$ cat src/rtl/chi_slice_if.sv
// Slice bus between the upstream slice source, the Chi stage and the iota stage.
//   inValid/in/inReady          : upstream slice handshake (25-bit slice, bit i = 5*y + x)
//   outValid/out/sliceIdx/outReady : Chi result handshake towards the iota stage
// slave  : view taken by the Chi stage
// master : view taken by the surrounding logic (or a testbench)
interface chi_slice_if;
    localparam int unsigned SLICE_W = 25;
    localparam int unsigned IDX_W   = 6;

    logic               inValid;
    logic [SLICE_W-1:0] in;
    logic               inReady;
    logic               outValid;
    logic [SLICE_W-1:0] out;
    logic [IDX_W-1:0]   sliceIdx;
    logic               outReady;

    modport slave (
        input  inValid, in, outReady,
        output inReady, outValid, out, sliceIdx
    );

    modport master (
        output inValid, in, outReady,
        input  inReady, outValid, out, sliceIdx
    );
endinterface

$ cat src/rtl/chi_slice_stage.sv
// Slice-serial Keccak Chi step: one 25-bit slice per cycle, single-entry output
// register feeding the iota stage, pulses done when the last slice of a round is consumed.
//   clk   : clock, rising edge
//   rst   : asynchronous active-low reset
//   start : begin a round (sampled only in IDLE)
//   bus   : slice in/out handshakes (chi_slice_if.slave)
//   busy  : round in progress (RUN or DRAIN)
//   done  : one-cycle pulse on the final consume of a round (combinational)
module chi_slice_stage #(
    parameter int unsigned SLICES = 64
) (
    input  logic        clk,
    input  logic        rst,
    input  logic        start,
    chi_slice_if.slave  bus,
    output logic        busy,
    output logic        done
);
    localparam int unsigned SLICE_W = 25;
    localparam int unsigned CNT_W   = 6;

    typedef enum logic [1:0] {
        IDLE  = 2'd0,
        RUN   = 2'd1,
        DRAIN = 2'd2
    } state_e;

    state_e             state_q, state_d;
    logic [CNT_W-1:0]   cnt_q, cnt_d;
    logic [CNT_W-1:0]   idx_q, idx_d;
    logic [SLICE_W-1:0] out_q, out_d;
    logic               vld_q, vld_d;

    logic in_ready_c;
    logic accept_c;
    logic consume_c;
    logic last_c;

    // Row-wise Chi using rotated copies of each 5-bit row: rot1[x]=row[x+1], rot2[x]=row[x+2].
    function automatic logic [SLICE_W-1:0] chi(input logic [SLICE_W-1:0] a);
        logic [SLICE_W-1:0] r;
        logic [4:0]         row;
        logic [4:0]         rot1;
        logic [4:0]         rot2;
        r = '0;
        for (int y = 0; y < 5; y++) begin
            row  = a[5*y +: 5];
            rot1 = {row[0], row[4:1]};
            rot2 = {row[1:0], row[4:2]};
            r[5*y +: 5] = row ^ (~rot1 & rot2);
        end
        return r;
    endfunction

    // Next-state, handshake and output-register update.
    always_comb begin
        state_d = state_q;
        cnt_d   = cnt_q;
        idx_d   = idx_q;
        out_d   = out_q;
        vld_d   = vld_q;

        in_ready_c = (state_q == RUN) && (!vld_q || bus.outReady);
        accept_c   = in_ready_c && bus.inValid;
        consume_c  = vld_q && bus.outReady;
        last_c     = (cnt_q == CNT_W'(SLICES - 1));

        // An accept reloads the register even when the old entry is consumed in the same cycle.
        if (accept_c) begin
            out_d = chi(bus.in);
            idx_d = cnt_q;
            vld_d = 1'b1;
            cnt_d = last_c ? '0 : cnt_q + CNT_W'(1);
        end else if (consume_c) begin
            vld_d = 1'b0;
        end

        unique case (state_q)
            IDLE: begin
                if (start) begin
                    state_d = RUN;
                    cnt_d   = '0;
                    vld_d   = 1'b0;
                end
            end
            RUN: begin
                if (accept_c && last_c) begin
                    state_d = DRAIN;
                end
            end
            DRAIN: begin
                if (consume_c) begin
                    state_d = IDLE;
                end
            end
            default: state_d = IDLE;
        endcase
    end

    // State and output register.
    always_ff @(posedge clk or negedge rst) begin
        if (!rst) begin
            state_q <= IDLE;
            cnt_q   <= '0;
            idx_q   <= '0;
            out_q   <= '0;
            vld_q   <= 1'b0;
        end else begin
            state_q <= state_d;
            cnt_q   <= cnt_d;
            idx_q   <= idx_d;
            out_q   <= out_d;
            vld_q   <= vld_d;
        end
    end

    assign bus.inReady  = in_ready_c;
    assign bus.outValid = vld_q;
    assign bus.out      = out_q;
    assign bus.sliceIdx = idx_q;
    assign busy         = (state_q == RUN) || (state_q == DRAIN);
    assign done         = (state_q == DRAIN) && consume_c;
endmodule

$ cat src/flat_wrapper.sv
// flat-port wrapper written by rule: the top's interface ports become plain ports
module chi_slice_stage_flat 
#(
    parameter int unsigned SLICES = 64
)
  (clk, rst, start, busy, done, bus_inValid, bus_in, bus_outReady, bus_inReady, bus_outValid, bus_out, bus_sliceIdx);
  chi_slice_if bus_i ();
  input  logic clk;
  input  logic rst;
  input  logic start;
  output logic busy;
  output logic done;
  input wire logic [$bits(bus_i.inValid)-1:0] bus_inValid;
  input wire logic [$bits(bus_i.in)-1:0] bus_in;
  input wire logic [$bits(bus_i.outReady)-1:0] bus_outReady;
  output wire logic [$bits(bus_i.inReady)-1:0] bus_inReady;
  output wire logic [$bits(bus_i.outValid)-1:0] bus_outValid;
  output wire logic [$bits(bus_i.out)-1:0] bus_out;
  output wire logic [$bits(bus_i.sliceIdx)-1:0] bus_sliceIdx;
  assign bus_i.inValid = bus_inValid;
  assign bus_i.in = bus_in;
  assign bus_i.outReady = bus_outReady;
  assign bus_inReady = bus_i.inReady;
  assign bus_outValid = bus_i.outValid;
  assign bus_out = bus_i.out;
  assign bus_sliceIdx = bus_i.sliceIdx;
  chi_slice_stage #(.SLICES(SLICES)) u_core (.clk(clk), .rst(rst), .start(start), .bus(bus_i), .busy(busy), .done(done));
endmodule
$ cat config.mk
export PLATFORM = asap7
export DESIGN_NAME = chi_slice_stage_flat
export DESIGN_NICKNAME = d
export VERILOG_FILES = /design/src/rtl/chi_slice_if.sv /design/src/rtl/chi_slice_stage.sv /design/src/flat_wrapper.sv
export SDC_FILE = /design/constraint.sdc
export NUM_CORES = 1
export LEC_CHECK = 0
export ABC_AREA = 1
export BUFFER_PORTS_ARGS = -buffer_cell BUFx2_ASAP7_75t_R
export CORE_ASPECT_RATIO = 2
export CORE_UTILIZATION = 50
export CORNER = BC
export DETAILED_ROUTE_END_ITERATION = 10
export PLACE_DENSITY = 0.86
export SLEW_MARGIN = 20
export SYNTH_ARGS = -nofsm -noshare
export SYNTH_HDL_FRONTEND = slang
export SYNTH_SLANG_ARGS = --single-unit
$ cat constraint.sdc
# times in ps, capacitances in fF
create_clock -name clk -period 200 [get_ports clk]
set_input_delay 20 -clock clk [delete_from_list [all_inputs] [get_ports clk]]
set_output_delay 20 -clock clk [all_outputs]
set_load 2 [all_outputs]
---- Word level (Yosys, flattened, before mapping) ----
Cells that the tools add are included.
operators by class
  add/subtract/negate cells ............... 1
  eq/ne operators ......................... 6
  muxes and demuxes ....................... 12
  bitwise gates (word level) .............. 15
  reductions and logical operators ........ 10
operators with widths
  kind                   number
  $and A5 B5 Y5          5
  $not A5 Y5             5
  $xor A5 B5 Y5          5
  $mux W6                4
  $add A6 B1 Y6 const B  1
  $eq A6 B6 Y1 const B   1
  $mux W2                3
  $pmux W2 S3            1
  $logic_and A1 B1 Y1    5
  $mux W1                4
  $ne A2 B2 Y1 const B   2
  $reduce_and A3 Y1      1
  $eq A2 B1 Y1 const B   1
  $eq A2 B2 Y1 const B   1
  $logic_not A2 Y1       1
  $logic_or A1 B1 Y1     2
  $ne A2 B1 Y1 const B   1
  $logic_not A1 Y1       1
word-level totals
  flip-flop bits (word level) ............. 40
  input port bits ......................... 30
  output and inout port bits .............. 35
  logic and storage cells ................. 49

---- Logic depth before layout (Yosys ltp) ----
Gate-level depths: netlist (run 1).
  word-level depth ........................ 7
  mapped depth ............................ 8
  mapped depth without buffers ............ 7

---- Worst setup path before layout (run 1) ----
Ideal clock, no wire load.
  path type ............................... register to register
  from .................................... reg u_core.state_q[0]
  to ...................................... reg u_core.cnt_q[0]
  setup time .............................. 14.9 ps
  arrival time ............................ 152.7 ps
  required time ........................... 185.1 ps
  path slack .............................. 32.4 ps
  stages on the path, launching flop included .. 7
  buffers on the path ..................... 1
  period minus slack after synthesis ...... 167.6 ps
  cells stage by stage .................... DFFASRHQNx1 > NOR2x2 > NAND2x2 > NOR2x2 > BUFx12f > NAND2x2 > AND3x1
on the way
  longest elaborated chain between the ends .. 6
  elaborated cells on any way between the ends .. 7
  those cells by class .................... eq/ne: 1; mux: 3; reduce/logical: 3
ends and longest elaborated chain
  item                    line                    text
  from (decl)             chi_slice_stage.sv:28   state_e state_q, state_d;
  from (signal assigned)  chi_slice_stage.sv:109  state_q <= state_d;
  $eq A2 B1 Y1            chi_slice_stage.sv:63   in_ready_c = (state_q == RUN) && (!vld_q || bus.outReady);
  $logic_and A1 B1 Y1     chi_slice_stage.sv:63
  $logic_and A1 B1 Y1     chi_slice_stage.sv:64   accept_c = in_ready_c && bus.inValid;
  $mux W6                 chi_slice_stage.sv:69   if (accept_c) begin
  $mux W6                 chi_slice_stage.sv:80   if (start) begin
  $mux W6 (*)             chi_slice_stage.sv:78   unique case (state_q)
  via u_core.cnt_d[0]     chi_slice_stage.sv:29   logic [CNT_W-1:0] cnt_q, cnt_d;
  to (signal assigned)    chi_slice_stage.sv:110  cnt_q <= cnt_d;
  to (decl)               chi_slice_stage.sv:29
The timed path passes the listed nets; every way through them passes the cells marked *.
A chain may end at the register's enable or synchronous reset.

---- Final worst setup path (run 1) ----
  from .................................... reg u_core.state_q[1]
  to ...................................... reg u_core.out_q[24] (netlist: u_core.bus.out[24])
on the way
  longest elaborated chain between the ends .. 3
ends and longest elaborated chain
  item                  line                    text
  $eq A2 B1 Y1          chi_slice_stage.sv:63
  $logic_and A1 B1 Y1   chi_slice_stage.sv:63
  $logic_and A1 B1 Y1   chi_slice_stage.sv:64
  to (signal assigned)  chi_slice_stage.sv:112  out_q <= out_d;
  to (decl)             chi_slice_stage.sv:31   logic [SLICE_W-1:0] out_q, out_d;
No other way between the ends.

==> results.yml, run 1 <==
sta:
  tightest_slew_ps: 140
  finalCritPeriodShare_pct: 95.1
  setup_viol: 0
  rsz0062_at_grt: "no"
  skew_ps: 2.44
  holdWs_ps: -3.32
  slew_viol_final: 0
  finalSetupTns_ps: 0
  fmax_mhz: 5260
  max-slew-margin-rel_pct: 56.2
  fin_crit_ps: 190
  hold_viol_final: 5
critical_path:
  setup.worst_path.class: "reg -> reg"
  crit_arrival_ps: 218
  cp-end-kind: "register"
  crit_path_max_fanout: 26
  crit_required_ps: 228
  cp-start-kind: "register"
placement:
  routabilityCongestion: 0.521
  io_buffer_count: 64
  post-dp-hpwl_um: 481
  place_area_um2: 44.2
yosys:
  netlist_area_um2: 36.0
  synth.distinct_cells: 23
  ys_seq_area_share_pct: 42.2
  synthSimpleGateAreaFrac_pct: 22.0
  ys_ff_latch: 40
  synth_comb_area_leader: "simple AND/OR/NAND/NOR gates"
  avgSynthCellArea_um2: 0.134
  yosys_warnings: 1
  synth_xor_area_share_pct: 11.6
  synth_adder_area_share_pct: 0
  synth_compound_area_share_pct: 11.8
  yosys_most_used_dff: "DFFASRHQNx1"
  async_flop_share_pct: 100
  syn_inst: 268
power_and_ir_drop:
  powerDensity_nw_per_um2: 11200
  power_uw: 507
  ir_drop_v: 0.00329
  leakagePower_uw: 0.0282
worst_hold_path:
  min_path_type: "in -> async"
final_layout:
  num-nets-final: 409
  fin_util_pct: 64.0
  drive_gt1_share_pct: 32.9
  final_cell_mix: "67 x INVx1, 67 x BUFx2, 40 x DFFASRHQNx1, 40 x TIEHIx1, 36 x NAND2x1"
  design_area_um2: 45.2
  syn_to_final_growth_pct: 25.6
  fillers: 380
  diodes: 0
flow_run:
  cap_violations: 0
routing:
  m3_length_um: 302
  drt-total-wl_um: 591
  wl_per_cell_um: 1.26
  vias: 2342
  drt-m2-wl_um: 218
  post-route-drc-count: 0
  via_per_inst: 5.00
  wl_m4_um: 47
  ant_nets: 0
  drt_pass1_iterations: 2
  drt_iter0_markers: 38
floorplan:
  core_um2: 70.6
  die_area_um2: 112
  rows: 44
  ios: 65
  die_h_um: 14.0
  fp.dieW_um: 8.00
  start_util_pct: 51.0
grt:
  grt_pass1_vias: 2443
  overflow: 0
  grtUsageTotal_pct: 7.07
  grt_pass1_wl_um: 1030
  grt_max_degree: 41
clock_network:
  clk_latency_ps: 42
  numCtsBuffers: 5
  postCtsResizedCells: 0
  root_buffer: "BUFx4"
  cts.sinks: 40
  cts_buffer_depth: 2
  cts_tree: "done"
  h-tree-depth: 2
  clk_pin_slew_worst_paths_ps: 17
outcome:
  outcome: "complete, but fails checks"
  violations: "hold timing"
==> stage by stage <==
| step | setup WS, ps | cells |
|---|---|---|
| floorplan | 32.4 | 307 |
| global placement | 16.8 | 458 |
| detailed placement | 11.9 | 458 |
| CTS | 7.83 | 467 |
| global route | 2.13 | 468 |
| finish | 9.72 | 468 |
==> cell families after synthesis <==
kind of cell,Yosys count
buffers and inverters,76
flip-flops,40
XOR/XNOR,26
AO/OA/AOI/OAI,43
other,1
AND/OR/NAND/NOR,82
==> sequential cells by signal, indices dropped and copies added, names as in the netlist <==
signal	flops
u_core.bus.out	25
u_core.state_q	2
u_core.bus.sliceIdx	6
u_core.bus.outValid	1
u_core.cnt_q	6
==> routing by layer <==
layer / GRT usage, % / share of wire, % / up-vias
M2: 14.1 / 37 / 1264
M1: - / - / 957
M3: 14.9 / 51 / 95
M7: 0 / 0 / -
M4: 2.82 / 8.0 / 26
M5: 2.75 / 3.7 / 0
M6: 0 / 0 / 0
==> critical path, stage by stage, from the launching register on <==
cell and delay, ps:
DFFASRHQNx1 50, INVx3 12, NOR2x2 14, NAND2x2 18
NOR2x2 22, BUFx6f 27, NOR2x1 11, AO21x1 13
==> final timing paths <==
path,cells after the start,start,slack [ps],to
max,7,u_core.state_q[1],10,u_core.bus.out[24]
min,1,rst,-3,u_core.bus.out[0]
max reg2reg,7,u_core.state_q[1],10,u_core.bus.out[24]
min reg2reg,1,u_core.bus.sliceIdx[4],39,u_core.bus.sliceIdx[4]
max in group asynchronous,1,rst,172,u_core.bus.sliceIdx[3]
min in group clk,3,start,7,u_core.state_q[0]
==> report_power, final <==
part / switching (µW) / leakage (µW) / total [µW] / internal, µW
logic: 41.0 / 0.0226 / 81.7 / 40.6
clock network: 94.1 / 0.000620 / 189 / 95.0
registers: 0 / 0.00494 / 236 / 236
total: 135 / 0.0282 / 507 / 371
==> Yosys cell counts (2+ instances only) <==
master / count / share of area [%]
NAND3x1: 2 / 0.89
NOR2x2: 2 / 0.81
AO21x1: 22 / 5.4
OAI21x1: 8 / 2.6
NOR2x1: 34 / 8.3
XOR2x2: 26 / 12
BUFx12f: 4 / 2.9
DFFASRHQNx1: 40 / 42
INVx3: 2 / 0.41
AO21x2: 8 / 2.3
NAND2x2: 3 / 1.2
INVx1: 67 / 8.2
AOI21x1: 3 / 0.97
OA21x2: 2 / 0.57
BUFx4f: 2 / 0.65
NAND2x1: 36 / 8.8
==> area by class of cell <==
type / count / area, µm² / share of cell area (%)
clock buffers: 8 / 0.831 / 1.84
multi-input cells: 151 / 16.3 / 36.1
flip-flops and latches: 40 / 15.2 / 33.6
repair buffers: 72 / 5.47 / 12.1
well taps: 88 / 2.57 / 5.68
tie cells: 40 / 1.75 / 3.87
inverters: 69 / 3.08 / 6.81
==> what timing repair did <==
| item | CTS | global route |
|---|---|---|
| hold endpoints to repair | 1 | 0 |
| setup buffers | 0 | 1 |
| hold buffers | 1 | 0 |
| endpoints found under the setup margin | 0 | 2 |
(Power assumes the default switching activity.)
==> run 2: changes to the inputs <==
--- a/config.mk
+++ b/config.mk
@@ -12,6 +12,7 @@
 export CORNER = BC
 export DETAILED_ROUTE_END_ITERATION = 10
 export PLACE_DENSITY = 0.86
+export REMOVE_ABC_BUFFERS = 1
 export SLEW_MARGIN = 20
 export SYNTH_ARGS = -nofsm -noshare
 export SYNTH_HDL_FRONTEND = slang
==> run 2 against run 1 <==
- combinational power about the same
- register-to-register slack gained 2 ps
- first-iteration DRC count decreased by 68%
- the flow now finishes without violations
- largest cell class unchanged
- highest routed layer unchanged
- total power up 2.1%
- via count fell by 0.43%
- global-route usage is 0.40 points lower
- non-clock buffer count is the same
- final cell count unchanged
- critical endpoint is now u_core.bus.out[22]
- final area about the same
- clock skew fell by 0.10 ps
- setup slack better by 2.1 ps
- utilization about the same
- largest power group unchanged
==> results.yml, run 2 (synthesis results as in run 1) <==
critical_path:
  cp-end-kind: "register"
  crit_path_max_fanout: 16
  setup.worst_path.class: "reg -> reg"
  cp-start-kind: "register"
  crit_required_ps: 228
  crit_arrival_ps: 216
routing:
  wl_per_cell_um: 1.21
  drt_iter0_markers: 12
  ant_nets: 0
  via_per_inst: 4.98
  vias: 2332
  post-route-drc-count: 0
  drt_pass1_iterations: 2
  drt-total-wl_um: 566
power_and_ir_drop:
  p_int_uw: 379
  combPwrFrac_pct: 15.8
  ir_drop_v: 0.00353
  seqPwrFrac_pct: 45.6
  net-switching-power_uw: 138
  leakagePower_uw: 0.0281
  pwr-share-clk_pct: 38.7
  powerDensity_nw_per_um2: 11500
  switching_share_pct: 26.7
sta:
  rsz0062_at_grt: "no"
  slew_viol_final: 0
  tightest_slew_ps: 139
  setup_viol: 0
  finalCritPeriodShare_pct: 94.1
  fmax_mhz: 5320
  skew_ps: 2.34
  fin_ws_ps: 11.9
  fin_crit_ps: 188
  max-slew-margin-rel_pct: 56.7
  hold_viol_final: 0
placement:
  pre_cts_slack_ps: 17.0
  post-dp-hpwl_um: 476
  place_area_um2: 44.1
  io_buffer_count: 64
  routabilityCongestion: 0.511
clock_network:
  root_buffer: "BUFx4"
  numCtsBuffers: 5
  cts.sinks: 40
  clk_latency_ps: 41
  cts_tree: "done"
  cts_buffer_depth: 2
  postCtsResizedCells: 0
  h-tree-depth: 2
  cts_setup_buffers: 0
  ctsHoldBuffers: 1
  clk_pin_slew_worst_paths_ps: 17
grt:
  grtUsageTotal_pct: 6.68
  grt_max_degree: 41
  grt_pass1_vias: 2376
  grt_pass1_wl_um: 982
  overflow: 0
final_layout:
  drive_gt1_share_pct: 32.9
  final_cell_mix: "67 x INVx1, 67 x BUFx2, 40 x DFFASRHQNx1, 40 x TIEHIx1, 36 x NAND2x1"
  syn_to_final_growth_pct: 25.5
  multi_input_area_um2: 16.3
  largest_reg_flops: 25
  regArea_um2: 15.2
  design_area_um2: 45.1
  num-nets-final: 409
  diodes: 0
  fillers: 383
floorplan:
  rows: 44
  fp.dieW_um: 8.00
  ios: 65
  start_util_pct: 51.0
  die_h_um: 14.0
  core_um2: 70.6
  die_area_um2: 112
flow_run:
  cap_violations: 0
worst_hold_path:
  min_path_type: "in -> async"
outcome:
  outcome: "finished, final reports clean"
run 2: cell count changes in the layout (fill, tap and decap cells not counted):
cell,change
BUFx8,-1
BUFx12,+1
BUFx6f,-1
INVx3,+1
run 2: final cells by class:
| type | count | area share, % |
|---|---|---|
| Inverter | 69 | 6.82 |
| Tap cell | 88 | 5.68 |
| Multi-Input combinational cell | 151 | 36.1 |
| Tie cell | 40 | 3.88 |
| Sequential cell | 40 | 33.6 |
| Clock buffer | 7 | 1.81 |
| Timing Repair Buffer | 72 | 12.0 |
| Clock inverter | 1 | 0.161 |
run 2: final timing paths:
check	startpoint	end	slack (ps)	cells after the start
max	u_core.state_q[1]	u_core.bus.out[22]	12	7
min	rst	u_core.bus.out[13]	5	2
max reg2reg	u_core.state_q[1]	u_core.bus.out[22]	12	7
min reg2reg	u_core.bus.sliceIdx[4]	u_core.bus.sliceIdx[4]	39	1
max in group asynchronous	rst	u_core.bus.out[16]	161	2
min in group clk	start	u_core.cnt_q[4]	9	4
run 2: metrics by stage:
step	cells	hold WS [ps]	total power, µW	TNS [ps]	util, %
final	468	5.38	517	0	64.0
after global routing	468	8.27	531	0	64.0
after CTS	467	0.955	519	0	63.9
after detailed placement	458	38.7	323	0	62.5
after global placement	458	38.6	322	0	62.5
after floorplan	300	3.10	297	-326	-
run 2: worst max-delay path: stages, from the launching register on:
cell and delay, ps:
DFFASRHQNx1 53, INVx3 13, NOR2x2 15, NAND2x2 19, NOR2x2 18, BUFx3 28
NOR2x1 11, AO21x1 13
run 2: power by group through the flow:
stage | clock (µW) | sequential (µW) | combinational, µW
3_5_place_dp | 0 | 242 | 80.7
5_1_grt | 210 | 235 | 85.7
4_1_cts | 203 | 236 | 81.2
2_1_floorplan | 0 | 242 | 55.0
6_report | 200 | 236 | 81.6
3_3_place_gp | 0 | 242 | 79.3
run 2: per-layer routing:
| metal | vias up | GRT usage, % | wire length [µm] |
|---|---|---|---|
| M1 | 957 | - | - |
| M2 | 1223 | 12.0 | 182 |
| M3 | 120 | 15.1 | 305 |
| M4 | 32 | 2.82 | 54 |
| M5 | 0 | 2.48 | 24 |
| M6 | 0 | 0 | 0 |
| M7 | - | 0 | 0 |
==> run 3: changes to the inputs <==
--- a/config.mk
+++ b/config.mk
@@ -5,13 +5,14 @@
 export SDC_FILE = /design/constraint.sdc
 export NUM_CORES = 1
 export LEC_CHECK = 0
-export ABC_AREA = 1
-export BUFFER_PORTS_ARGS = -buffer_cell BUFx2_ASAP7_75t_R
+export ABC_AREA = 0
 export CORE_ASPECT_RATIO = 2
 export CORE_UTILIZATION = 50
 export CORNER = BC
+export CTS_BUF_LIST = BUFx4_ASAP7_75t_R BUFx8_ASAP7_75t_R BUFx16f_ASAP7_75t_R
 export DETAILED_ROUTE_END_ITERATION = 10
-export PLACE_DENSITY = 0.86
+export DONT_BUFFER_PORTS = 1
+export PLACE_DENSITY = 0.78
 export REMOVE_ABC_BUFFERS = 1
 export SLEW_MARGIN = 20
 export SYNTH_ARGS = -nofsm -noshare
==> run 3 against run 2 <==
- the run now ends with hold timing unresolved
- largest cell class is now flip-flops and latches
- final cell count is 17% lower
- die area is 8.5% lower
- global-route usage is 0.69 points higher
- non-clock buffer count is 57 lower
- register-to-register slack better by 6 ps
- worst hold slack worse by 9.0 ps
==> results.yml, run 3 <==
outcome:
  outcome: "complete, but fails checks"
  violations: "hold timing"
clock_network:
  root_buffer: "BUFx4"
  postCtsResizedCells: 0
  cts_tree: "done"
  clk_pin_slew_worst_paths_ps: 17
  h-tree-depth: 2
  cts_buffer_depth: 2
  cts.sinks: 40
  clk_latency_ps: 42
  numCtsBuffers: 5
critical_path:
  critPathSlowestCell: "DFFASRHQNx1"
  crit_required_ps: 228
  critPathMaxStageDelay_ps: 51
  setup.worst_path.class: "reg -> reg"
  cp-start-kind: "register"
  cp_cell_sequence: "NOR2x1, OR4x1, BUFx6f, OAI21x1, OA211x2"
  crit_path_max_fanout: 36
  crit_buf_inv: 1
  reg2regPathDepth: 5
  crit_arrival_ps: 210
  cp-end-kind: "register"
  cpLargestDelayFamily: "flip-flops"
  r2r_setup_slack_ps: 18
  crit_cells: 5
placement:
  routabilityCongestion: 0.588
  post-dp-hpwl_um: 463
  io_buffer_count: 0
  dp.cells: 372
  place_area_um2: 36.1
floorplan:
  die_h_um: 13.3
  die_area_um2: 102
  rows: 41
  start_util_pct: 51.8
  core_um2: 62.2
  ios: 65
  fp.dieW_um: 7.67
final_layout:
  syn_to_final_growth_pct: 16.6
  num-nets-final: 338
  final_common_cell: "INVx1"
  diodes: 0
  design_area_um2: 37.5
  largest_reg_flops: 25
  drive_gt1_share_pct: 23.4
  fin_cells: 390
  fillers: 364
  final_cell_mix: "63 x INVx1, 40 x AO21x1, 40 x DFFASRHQNx1, 40 x TIEHIx1, 37 x OA21x2"
sta:
  slew_viol_final: 0
  finalCritPeriodShare_pct: 90.9
  rsz0062_at_grt: "no"
  setup_viol: 0
  holdWs_ps: -3.65
  tightest_slew_ps: 129
  hold_viol_final: 6
  fin_crit_ps: 182
  skew_ps: 2.45
  max-slew-margin-rel_pct: 59.8
  fmax_mhz: 5500
yosys:
  synth_top_area_share_pct: 47.1
  yosys_most_used_dff: "DFFASRHQNx1"
  async_flop_share_pct: 100
  yosys_warnings: 1
  synth.distinct_cells: 20
  synth.most_common_cell: "INVx1"
  ys_ff_latch: 40
  yosysTopAreaCell: "DFFASRHQNx1"
  netlist_area_um2: 32.2
  ys_seq_area_share_pct: 47.1
  synthTopCellsByArea: "DFFASRHQNx1 47%, OA21x2 12%, AO21x1 11%, INVx1 8.6%, OR3x1 7.3%"
  syn_inst: 255
  ys_top_cells_by_count: "63 x INVx1, 40 x AO21x1, 40 x DFFASRHQNx1"
  avgSynthCellArea_um2: 0.126
routing:
  via_per_inst: 6.02
  vias: 2348
  wl_m4_um: 67
  ant_nets: 0
  drt_pass1_iterations: 4
  drt-m2-wl_um: 171
  dr.max_layer_used: "M5"
  post-route-drc-count: 0
  drt_iter0_markers: 30
  m3_length_um: 318
  wl_per_cell_um: 1.57
  drt-total-wl_um: 611
power_and_ir_drop:
  ir_drop_v: 0.0159
  combPwrFrac_pct: 36.8
  power_uw: 1030
  powerDensity_nw_per_um2: 27500
  seqPwrFrac_pct: 47.0
  p_int_uw: 677
  switching_share_pct: 34.4
  net-switching-power_uw: 355
  leakagePower_uw: 0.0168
  pwr-share-clk_pct: 16.2
grt:
  grtUsageTotal_pct: 7.37
  grt_pass1_vias: 2161
  grt_pass1_wl_um: 965
  overflow: 0
  grt_max_degree: 41
flow_run:
  cap_violations: 0
worst_hold_path:
  min_path_type: "in -> async"
run 3: cell types whose count changed in the layout (fill, tap and decap cells not counted), moves of 4 or more:
cell     previous run  this run
OR2x2               1         5
INVx1              67        63
XOR2x2             26         1
NAND2x1            36         6
AO21x2              8         0
NOR2x1             34         2
OA21x2              2        37
AO21x1             22        40
OR3x1               0        27
AND3x1              1         8
BUFx2              67        11
OA211x2             0         6
run 3: per-layer routing:
metal | vias to the layer above | track usage, %
M6 | 0 | 0
M7 | - | 0
M1 | 895 | -
M3 | 160 | 15.9
M4 | 54 | 3.21
M2 | 1239 | 12.2
M5 | 0 | 4.69
run 3: area by class of cell:
| type | instances | area [µm²] | share of cell area [%] |
|---|---|---|---|
| flip-flops and latches | 40 | 15.2 | 40.4 |
| multi-input cells | 143 | 13.5 | 36.1 |
| inverters | 63 | 2.76 | 7.34 |
| well taps | 82 | 2.39 | 6.37 |
| tie cells | 40 | 1.75 | 4.66 |
| repair buffers | 15 | 1.27 | 3.38 |
| clock buffers | 6 | 0.612 | 1.63 |
| clock inverters | 1 | 0.0583 | 0.155 |
run 3: path summary, 6_finish.rpt:
kind | end | startpoint
setup / recovery | u_core.cnt_q[2] | u_core.bus.outValid
hold / removal | u_core.bus.out[5] | rst
setup reg to reg | u_core.cnt_q[2] | u_core.bus.outValid
hold reg to reg | u_core.bus.sliceIdx[0] | u_core.bus.sliceIdx[0]
max in group asynchronous | u_core.cnt_q[0] | rst
min in group clk | u_core.bus.outValid | bus_outReady
run 3: power groups by stage:
stage	Combinational [µW]	Clock [µW]	Sequential, µW
6_report	380	167	485
5_1_grt	399	179	491
4_1_cts	380	168	486
3_5_place_dp	370	0	493
3_3_place_gp	367	0	492
2_1_floorplan	337	0	486
run 3: cell families after synthesis:
group                  synth area share, %
AO/OA/AOI/OAI                         26.9
AND/OR/NAND/NOR                       14.6
XOR/XNOR                             0.498
flip-flops                            47.1
buffers and inverters                 10.7
other                                0.136
run 3: per-stage QoR:
step	setup slack, ps	TNS (ps)	util [%]
3_5_place_dp	28.4	0	58.0
4_1_cts	24.8	0	59.5
3_3_place_gp	31.9	0	58.0
6_report	18.3	0	60.4
5_1_grt	13.4	0	60.4
2_1_floorplan	-30.8	-397	-
run 3: timing repair:
action	CTS	global route
setup endpoints to repair	0	0
setup buffers	0	0
hold buffers	4	7
endpoints found under the hold margin	43	7
